### config.mk
export PLATFORM = asap7
export DESIGN_NAME = mdio_master_flat
export DESIGN_NICKNAME = d
export VERILOG_FILES = /design/src/rtl/mdio_master_if.sv /design/src/rtl/mdio_master.sv /design/src/flat_wrapper.sv
export SDC_FILE = /design/constraint.sdc
export NUM_CORES = 1
export LEC_CHECK = 0
export BUFFER_PORTS_ARGS = -buffer_cell BUFx2_ASAP7_75t_R
export CELL_PAD_IN_SITES_DETAIL_PLACEMENT = 2
export CELL_PAD_IN_SITES_GLOBAL_PLACEMENT = 2
export CORE_MARGIN = 1
export CORE_UTILIZATION = 42
export CORNER = WC
export DETAILED_ROUTE_END_ITERATION = 8
export PLACE_DENSITY_LB_ADDON = 0.2
export SLEW_MARGIN = 5
export SYNTH_ARGS = -nofsm -noshare
export SYNTH_HDL_FRONTEND = slang
export SYNTH_SLANG_ARGS = --single-unit
### constraint.sdc
# times in ps, capacitances in fF
create_clock -name clk -period 1010 [get_ports clk]
set_input_delay 50.5 -clock clk [delete_from_list [all_inputs] [get_ports clk]]
set_output_delay 50.5 -clock clk [all_outputs]
set_load 1 [all_outputs]
### src/rtl/mdio_master_if.sv
// mdio_master_if: request/status handshake and MDIO pad signals of the MDIO master
interface mdio_master_if;
  logic        MDIO_START;
  logic [31:0] T_DATA;
  logic        MDIO_IN;
  logic        MDC;
  logic        MDIO_OE;
  logic        MDIO_OUT;
  logic [15:0] RD_DATA;
  logic        DATA_RDY;
  logic        BUSY;
  logic        ERR;
  modport master (
    input  MDIO_START, T_DATA, MDIO_IN,
    output MDC, MDIO_OE, MDIO_OUT, RD_DATA, DATA_RDY, BUSY, ERR
  );
  modport slave (
    output MDIO_START, T_DATA, MDIO_IN,
    input  MDC, MDIO_OE, MDIO_OUT, RD_DATA, DATA_RDY, BUSY, ERR
  );
endinterface

### src/rtl/mdio_master.sv
// mdio_master: clause 22/45 MDIO frame master with preamble, turnaround and read capture
module mdio_master #(
  parameter int CLK_DIV = 4,
  parameter int PRE_LEN = 32
) (
  input logic          clk,
  input logic          rst,
  mdio_master_if.master m
);
  localparam logic [1:0] IDLE  = 2'd0;
  localparam logic [1:0] PRE   = 2'd1;
  localparam logic [1:0] FRAME = 2'd2;
  localparam logic [1:0] DONE  = 2'd3;
  localparam logic [8:0] HALF = 9'(CLK_DIV);
  localparam logic [8:0] LAST = 9'(2 * CLK_DIV - 1);
  localparam logic [5:0] PRE_LAST = 6'(PRE_LEN - 1);
  logic [1:0]  state;
  logic [8:0]  cyc;
  logic [5:0]  bit_idx;
  logic [31:0] tx;
  logic [16:0] rx;
  logic        rd;
  logic        oe;
  logic        out;
  logic [15:0] rd_data;
  logic        data_rdy;
  logic        err;
  logic        busy;
  logic        accept;
  logic        valid;
  logic        bit_end;
  logic        mdc_rise;
  logic        rx_off;
  // request decode and bit-period timing strobes
  always_comb begin
    busy     = state == PRE || state == FRAME;
    accept   = m.MDIO_START && !busy;
    valid    = m.T_DATA[31:30] == 2'b00 || (m.T_DATA[31:30] == 2'b01 && m.T_DATA[29] != m.T_DATA[28]);
    bit_end  = cyc == LAST;
    mdc_rise = cyc == HALF - 9'd1;
    rx_off   = rd && bit_idx >= 6'd13;
  end
  // frame sequencer: preamble, 32 frame bits, then a one-cycle completion state
  always_ff @(posedge clk) begin
    if (rst) begin
      state    <= IDLE;
      cyc      <= 9'd0;
      bit_idx  <= 6'd0;
      tx       <= 32'd0;
      rx       <= 17'd0;
      rd       <= 1'b0;
      oe       <= 1'b0;
      out      <= 1'b0;
      rd_data  <= 16'd0;
      data_rdy <= 1'b0;
      err      <= 1'b0;
    end else begin
      data_rdy <= 1'b0;
      err      <= 1'b0;
      if (busy) cyc <= bit_end ? 9'd0 : cyc + 9'd1;
      if (state == FRAME && rd && mdc_rise && bit_idx >= 6'd15) rx <= {rx[15:0], m.MDIO_IN};
      case (state)
        IDLE, DONE: begin
          state <= IDLE;
          if (accept && !valid) err <= 1'b1;
          else if (accept) begin
            state   <= PRE_LEN == 0 ? FRAME : PRE;
            cyc     <= 9'd0;
            bit_idx <= 6'd0;
            tx      <= m.T_DATA;
            rd      <= m.T_DATA[29];
            oe      <= 1'b1;
            out     <= PRE_LEN == 0 ? m.T_DATA[31] : 1'b1;
          end
        end
        PRE: if (bit_end) begin
          bit_idx <= bit_idx == PRE_LAST ? 6'd0 : bit_idx + 6'd1;
          state   <= bit_idx == PRE_LAST ? FRAME : PRE;
          out     <= bit_idx == PRE_LAST ? tx[31] : 1'b1;
        end
        FRAME: if (bit_end) begin
          if (bit_idx == 6'd31) begin
            state    <= DONE;
            oe       <= 1'b0;
            out      <= 1'b0;
            rd_data  <= rd ? rx[15:0] : rd_data;
            data_rdy <= rd;
            err      <= rd && rx[16];
          end else begin
            bit_idx <= bit_idx + 6'd1;
            tx      <= {tx[30:0], 1'b0};
            oe      <= !rx_off;
            out     <= rx_off ? 1'b0 : tx[30];
          end
        end
        default: state <= IDLE;
      endcase
    end
  end
  assign m.BUSY     = busy;
  assign m.MDC      = busy && cyc >= HALF;
  assign m.MDIO_OE  = oe;
  assign m.MDIO_OUT = out;
  assign m.RD_DATA  = rd_data;
  assign m.DATA_RDY = data_rdy;
  assign m.ERR      = err;
endmodule

### src/flat_wrapper.sv
// flat-port wrapper written by rule: the top's interface ports become plain ports
module mdio_master_flat 
#(
  parameter int CLK_DIV = 4,
  parameter int PRE_LEN = 32
)
  (clk, rst, m_MDIO_START, m_T_DATA, m_MDIO_IN, m_MDC, m_MDIO_OE, m_MDIO_OUT, m_RD_DATA, m_DATA_RDY, m_BUSY, m_ERR);
  mdio_master_if m_i ();
  input logic clk;
  input logic rst;
  input wire logic [$bits(m_i.MDIO_START)-1:0] m_MDIO_START;
  input wire logic [$bits(m_i.T_DATA)-1:0] m_T_DATA;
  input wire logic [$bits(m_i.MDIO_IN)-1:0] m_MDIO_IN;
  output wire logic [$bits(m_i.MDC)-1:0] m_MDC;
  output wire logic [$bits(m_i.MDIO_OE)-1:0] m_MDIO_OE;
  output wire logic [$bits(m_i.MDIO_OUT)-1:0] m_MDIO_OUT;
  output wire logic [$bits(m_i.RD_DATA)-1:0] m_RD_DATA;
  output wire logic [$bits(m_i.DATA_RDY)-1:0] m_DATA_RDY;
  output wire logic [$bits(m_i.BUSY)-1:0] m_BUSY;
  output wire logic [$bits(m_i.ERR)-1:0] m_ERR;
  assign m_i.MDIO_START = m_MDIO_START;
  assign m_i.T_DATA = m_T_DATA;
  assign m_i.MDIO_IN = m_MDIO_IN;
  assign m_MDC = m_i.MDC;
  assign m_MDIO_OE = m_i.MDIO_OE;
  assign m_MDIO_OUT = m_i.MDIO_OUT;
  assign m_RD_DATA = m_i.RD_DATA;
  assign m_DATA_RDY = m_i.DATA_RDY;
  assign m_BUSY = m_i.BUSY;
  assign m_ERR = m_i.ERR;
  mdio_master #(.CLK_DIV(CLK_DIV), .PRE_LEN(PRE_LEN)) u_core (.clk(clk), .rst(rst), .m(m_i));
endmodule
==> results of run 1 <==
==> layout make-up <==
class,instances,area (um2),share of cell area [%]
multi-input cells,266,30.1,45.4
clock buffers,13,1.75,2.64
repair buffers,61,4.49,6.78
inverters,38,1.74,2.62
flip-flops and latches,87,25.4,38.3
clock inverters,3,0.248,0.374
well taps,90,2.62,3.96
==> cell usage in the layout, fill, tap and decap left out, drive strengths merged, types with 4 or more instances in the layout <==
master and count:
DFFHQN 87, NAND2 75, BUF 74, OA211 66
INV 41, AOI211 35, AND3 21, OA21 11
AND2 10, OR3 5, AO21 5, OAI21 5
NOR2 5, AOI21 4, AND4 4
==> worst register-to-register path, delay by kind of cell (launching register included) <==
family | cells | stage delay [ps]
AOI/OAI and AO/OA | 2 | 217
DFF | 1 | 115
xor gates and xnor gates | 1 | 94
and+or+nand+nor | 2 | 92
==> power breakdown <==
group / internal, mW / leakage [nW] / switching [mW] / total (mW)
registers: 0.0833 / 225 / 0.00172 / 0.0852
clock network: 0.0269 / 35.7 / 0.0275 / 0.0544
logic: 0.00625 / 555 / 0.00691 / 0.0137
==> kinds of logic (layout without fill, tap and decap cells) <==
family | Yosys count | after routing | share of synthesized area (%)
flip-flops | 87 | 87 | 40.2
buffers and inverters | 102 | 115 | 12.2
AO/OA/AOI/OAI | 131 | 131 | 27.2
AND/OR/NAND/NOR | 130 | 130 | 19.1
XOR/XNOR | 5 | 5 | 1.27
==> how the worst min path moves through the flow <==
stage                                   end  cells past startpoint
final                          u_core.tx[0]                      3
after global routing              u_core.rd                      2
after CTS                      u_core.rx[0]                      2
after detailed placement      u_core.tx[19]                      1
after global placement         u_core.tx[3]                      1
after floorplan           u_core.bit_idx[3]                      2
==> routing by layer <==
metal,share of wire [%],vias up
M7,0,-
M6,0,0
M5,4.1,0
M4,4.5,47
M3,48,126
M2,44,2163
M1,-,1572
==> state kept, by name, summed over array words and instances, names as in the netlist <==
signal             count
u_core.rx             17
u_core.m.DATA_RDY      1
u_core.rd              1
u_core.tx             32
u_core.cyc             9
u_core.m.RD_DATA      16
u_core.m.MDIO_OUT      1
u_core.m.MDIO_OE       1
u_core.m.ERR           1
u_core.bit_idx         6
u_core.state           2
==> stage by stage <==
step / cell area, um2 / std cells / setup slack (ps) / hold slack [ps]
finish: 66.3 / 558 / 481 / 6.31
global route: 66.3 / 558 / 452 / 0.511
CTS: 66.2 / 557 / 478 / 0.297
detailed placement: 64.1 / 540 / 484 / 83.7
global placement: 64.1 / 540 / 497 / 83.8
floorplan: 63.2 / 455 / 553 / 72.1
==> metrics.txt, run 1 <==
Clock Latency Late Sink=around 95 ps; Longest Clk Path Bufs=2; Pwr per Cell Area=2310 mW/mm2; status=finished, final reports clean; M2 wire length=502 um; Syn-to-layout area delta=4.94%; worst setup path start=u_core.state[0]; wire per inst=2.06 um; quantity of hold-fixing buffers added after cts=1; maximum VDD drop=0.889 mV; syn nets=491; TritonRoute pass-1 iters=4; Yosys reg bits=87; Buf/Inv on CP=0; GR Util M3=13.3%; final hold vios=0; r2r endpoint=u_core.tx[26]; die footprint=203 um2; Synth cell types=38; endpoint class of the critical path=register; most frequent cells after synthesis=DFFHQNx1, NAND2x1, OA211x2; Critical Path Stages=5; area leader, netlist=DFFHQNx1; Gate Count Post-Synth=455; Critical Path, Cell by Cell=XNOR2x2 > AND2x4 > NAND2x1 > OA21x2 > AOI211x1; Max Freq=1890 MHz; drc violations=0; HPWL Detailed=790 um; TritonCTS Buffers=9; synth top area cells=DFFHQNx1, OA211x2, NAND2x1; via count=3908; Critical Path AT=613 ps; post-layout power=between 0.15 and 0.2 mW; reg2reg path depth=5; Post-CTS Setup Bufs=0; Final Critical Period=529 ps; post-cts sizing count=0; CP max FO=30; Total GRT Usage=7.07%; Largest stage delay, worst path=about 140 ps; share of layout cells above drive strength 1=38.0%; Final GP Congestion=approximately 0.53; 1st-iter DRT viols=between 90 and 100; Yosys Warn Count=1; Max-Cap Viols=0; PortBufs=57; site row count=45; top-count cell post-synth=DFFHQNx1; clk slew on worst S/H paths=42 ps; final setup fails=0; grt M4 use=2.18%; crit start category=register; hold wc startpoint=m_T_DATA[0]; M2 Usage GRT=between 10% and 20%; Slew @ Worst Pin=254 ps; post-route core utilization=44.7%; crit path kind=reg2reg; Static Leak=816 nW; Crit path max-delay family=compound AO/OA/AOI/OAI gates; Die Width=between 10 and 15 um; Async SR Flop Fraction=0%; Final Slew Violations=0; critical path capture point=u_core.tx[26]; pin count of the biggest net entering global routing=62; ys flop type=DFFHQNx1; Setup TNS Final=0 ps; H-Tree Depth=3; CTS tree=built; Final ANT Viol Nets=0; Via density=about 7.0; chip height=14.3 um; Initial Util=42.6%; critical path required time=1093 ps; Final Cycle Share=between 50% and 60%; R2R setup slack=~480 ps; # fillers=889; IO Count=58; Worst Clk Skew=6.51 ps; clock sinks=87; total wire length=1150 um; slowest CP cell=OA21x2; sequential area share after synthesis=40.2%; wire length on M4=52 um; final net count=~500; Avg Cell Area, Syn=between 0.1 and 0.15 um2; most used routing layer=M2; RSZ-0062 raised after global routing=false; Antenna Cells=0; Hold Crit Class=in2reg; relative max-transition margin=about a fifth; GRT Residual Overflow=0; CTS Root Cell=BUFx4; DR WL M3=about 550 um; first-pass GRT wire length=1880 um; vias in the first global route=3917; top-area cell type share of the netlist area=40.2%; Mapped Area=63.2 um2; reg2reg start=u_core.state[0]; core region area=148 um2
Power figures use the tool's default switching activity.
==> run 2: changes to the inputs <==
ABC_AREA = 1   (was not set)
CORE_UTILIZATION = 39   (was 42)
clock period = 490 ps   (was 1010 ps; I/O delays follow)
==> run 2 against run 1 <==
Effect of this change: the flow now finishes with violations (hold timing); register-to-register slack worse by 450 ps; global-route usage grew 0.28 points; final area grew 23%; clock skew down 0.16 ps; core utilization increased by 1.2 points; critical endpoint is now u_core.rx[16]; first-iteration DRC count up 13%; final cell count rose by 37%.
==> metrics.txt, run 2 <==
PortBufs=57 (unchanged); CP max FO=33 (+10%); Final Slew Violations=0 (unchanged); 1st-iter DRT viols=111 (+13%); clk slew on worst S/H paths=41 ps (about the same); Slew @ Worst Pin=180 ps (-74.3 ps); wire per inst=1.81 um (-12%); first-pass GRT wire length=2330 um (+24%); Yosys Warn Count=1 (unchanged); drc violations=0 (unchanged); CTS tree=built; area leader, netlist=DFFHQNx1; via count=4714 (+21%); Setup TNS Final=0 ps (unchanged); CTS Root Cell=BUFx4; Largest stage delay, worst path=102 ps (-37 ps); fin area=81.2 um2 (+23%); sequential area share after synthesis=36.0% (-4.2 points); failing checks=hold timing; share of layout cells above drive strength 1=31.5% (-6.5 points); core region area=177 um2 (+19%); hold_ws=-0.0201 ps (-6.33 ps); Critical Path, Cell by Cell=NAND2x1 > NOR2x1 > NAND2x1 > NOR2x1 > NAND2x1 > NOR2x1 > BUFx6f > AND2x2 > NOR2x1; Biggest register=u_core.tx; final setup fails=0 (unchanged); Synth cell types=31 (-18%); RSZ-0062 raised after global routing=false; max reg flops=32 (unchanged); vias in the first global route=5027 (+28%); HPWL Detailed=1020 um (+29%); most frequent cells after synthesis=NOR2x1, DFFHQNx1, INVx1, OAI21x1, AO21x1; Final ANT Viol Nets=0 (unchanged); Final Cycle Share=93.4% (+41 points); Initial Util=39.8% (-2.8 points); commonest non-fill, non-tap cell in the layout=BUFx2; Longest Clk Path Bufs=2 (unchanged); Hold Crit Class=in2reg; Post-CTS Setup Bufs=0 (unchanged); endpoint class of the critical path=register; maximum VDD drop=2.09 mV (+140%); Die Width=15.4 um (+8.3%); cell area after placement=77.0 um2 (+20%); IO Count=58 (unchanged); crit path kind=reg2reg; relative max-transition margin=43.9% (+23 points); Clock Latency Late Sink=94 ps (about the same); clock sinks=87 (unchanged); Pwr per Cell Area=8660 mW/mm2 (+270%); post-route core utilization=45.9% (+1.2 points); status=finished, violations left; Total GRT Usage=7.35% (+0.28 points); Async SR Flop Fraction=0% (unchanged); Mapped Area=70.5 um2 (+12%); Syn-to-layout area delta=15.3%; final hold vios=1 (+1); critical path required time=563 ps (-531 ps); slowest CP cell=DFFHQNx1; Worst path most repeated cell=NOR2x1; total wire length=1390 um (+21%); H-Tree Depth=3 (unchanged); Via density=6.16 (-12%); Antenna Cells=0 (unchanged); syn nets=606 (+23%); GRT Residual Overflow=0 (unchanged); Avg Cell Area, Syn=0.124 um2 (-11%); chip height=15.4 um (+8.3%); Final Critical Period=458 ps (-71.2 ps); site row count=49 (+8.9%); Max Freq=2180 MHz (+16%); Gate Count Post-Synth=570 (+25%); post-layout power=0.704 mW (+360%); pin count of the biggest net entering global routing=40 (-35%); top-count cell post-synth=NOR2x1; ys flop type=DFFHQNx1; Critical Path AT=531 ps (-82 ps); synth top area cells=DFFHQNx1, NOR2x1, OAI21x1; TritonCTS Buffers=9 (unchanged); final net count=700 (+40%); Max-Cap Viols=0 (unchanged); Static Leak=979 nW (+20%); Worst Clk Skew=6.34 ps (-0.164 ps); crit start category=register; TritonRoute pass-1 iters=2 (-2); die footprint=238 um2 (+17%); top-area cell type share of the netlist area=36.0% (-4.2 points); Final GP Congestion=0.547 (+4.0%); Yosys reg bits=87 (unchanged); commonest non-fill, non-tap cells in the layout=BUFx2, NOR2x1, DFFHQNx1; R2R setup slack=32 ps (-449 ps)
==> run 2: changes by cell type in the layout (fill, tap and decap cells not counted), moves of 25 or more <==
cell / change
BUFx2: +41
INVx1: +27
AOI21x1: +25
NOR2x1: +94
AND2x2: +37
AO21x1: +48
NAND2x1: -37
AOI211x1: -34
OAI21x1: +60
OA211x2: -66
==> run 2: final cells by class <==
class / instances / area (um2)
clock buffers: 13 / 1.88
clock inverters: 1 / 0.0729
fillers: 1197 / 95.9
inverters: 67 / 3.05
multi-input cells: 387 / 39.4
flip-flops and latches: 87 / 25.4
well taps: 98 / 2.86
repair buffers: 112 / 8.63
==> run 2: path summary, 6_finish.rpt <==
path / from / cells past startpoint / endpoint
max reg2reg: u_core.cyc[5] / 9 / u_core.rx[16]
max: u_core.cyc[5] / 9 / u_core.rx[16]
min reg2reg: u_core.rx[9] / 2 / u_core.rx[10]
min: rst / 4 / u_core.rx[10]
==> run 2: layer usage <==
metal	up-vias	wire length (um)	global-route usage (%)
M1	1983	-	-
M7	-	0	0
M5	0	46	2.49
M6	0	0	0
M2	2598	583	16.0
M4	38	53	1.63
M3	95	702	15.4
==> run 2: metrics by stage <==
step | cells | worst slack, ps
3_5_place_dp | 719 | 39.6
2_1_floorplan | 570 | 32.5
5_1_grt | 765 | 12.8
3_3_place_gp | 719 | 46.3
6_report | 765 | 32.1
4_1_cts | 765 | 34.1
==> run 2: timing repair <==
item / CTS / global route
hold endpoints to repair: 31 / 0
gates resized for setup: 0 / 0
hold buffers: 32 / 0
==> run 2: kinds of logic after synthesis <==
family                    share of synthesized area (%)
DFF                                                36.0
xor gates and xnor gates                           1.59
AOI/OAI and AO/OA                                  23.0
buffers and inverters                              8.11
and+or+nand+nor                                    31.3
==> run 2: critical path, delay by kind of cell, from the launching register on <==
family | cells | cell delay [ps]
buffers and inverters | 1 | 49
DFF | 1 | 102
and+or+nand+nor | 8 | 275
==> run 2: power breakdown <==
part / switching [mW] / internal, mW
Sequential: 0.0282 / 0.239
Combinational: 0.172 / 0.149
Clock: 0.0551 / 0.0588
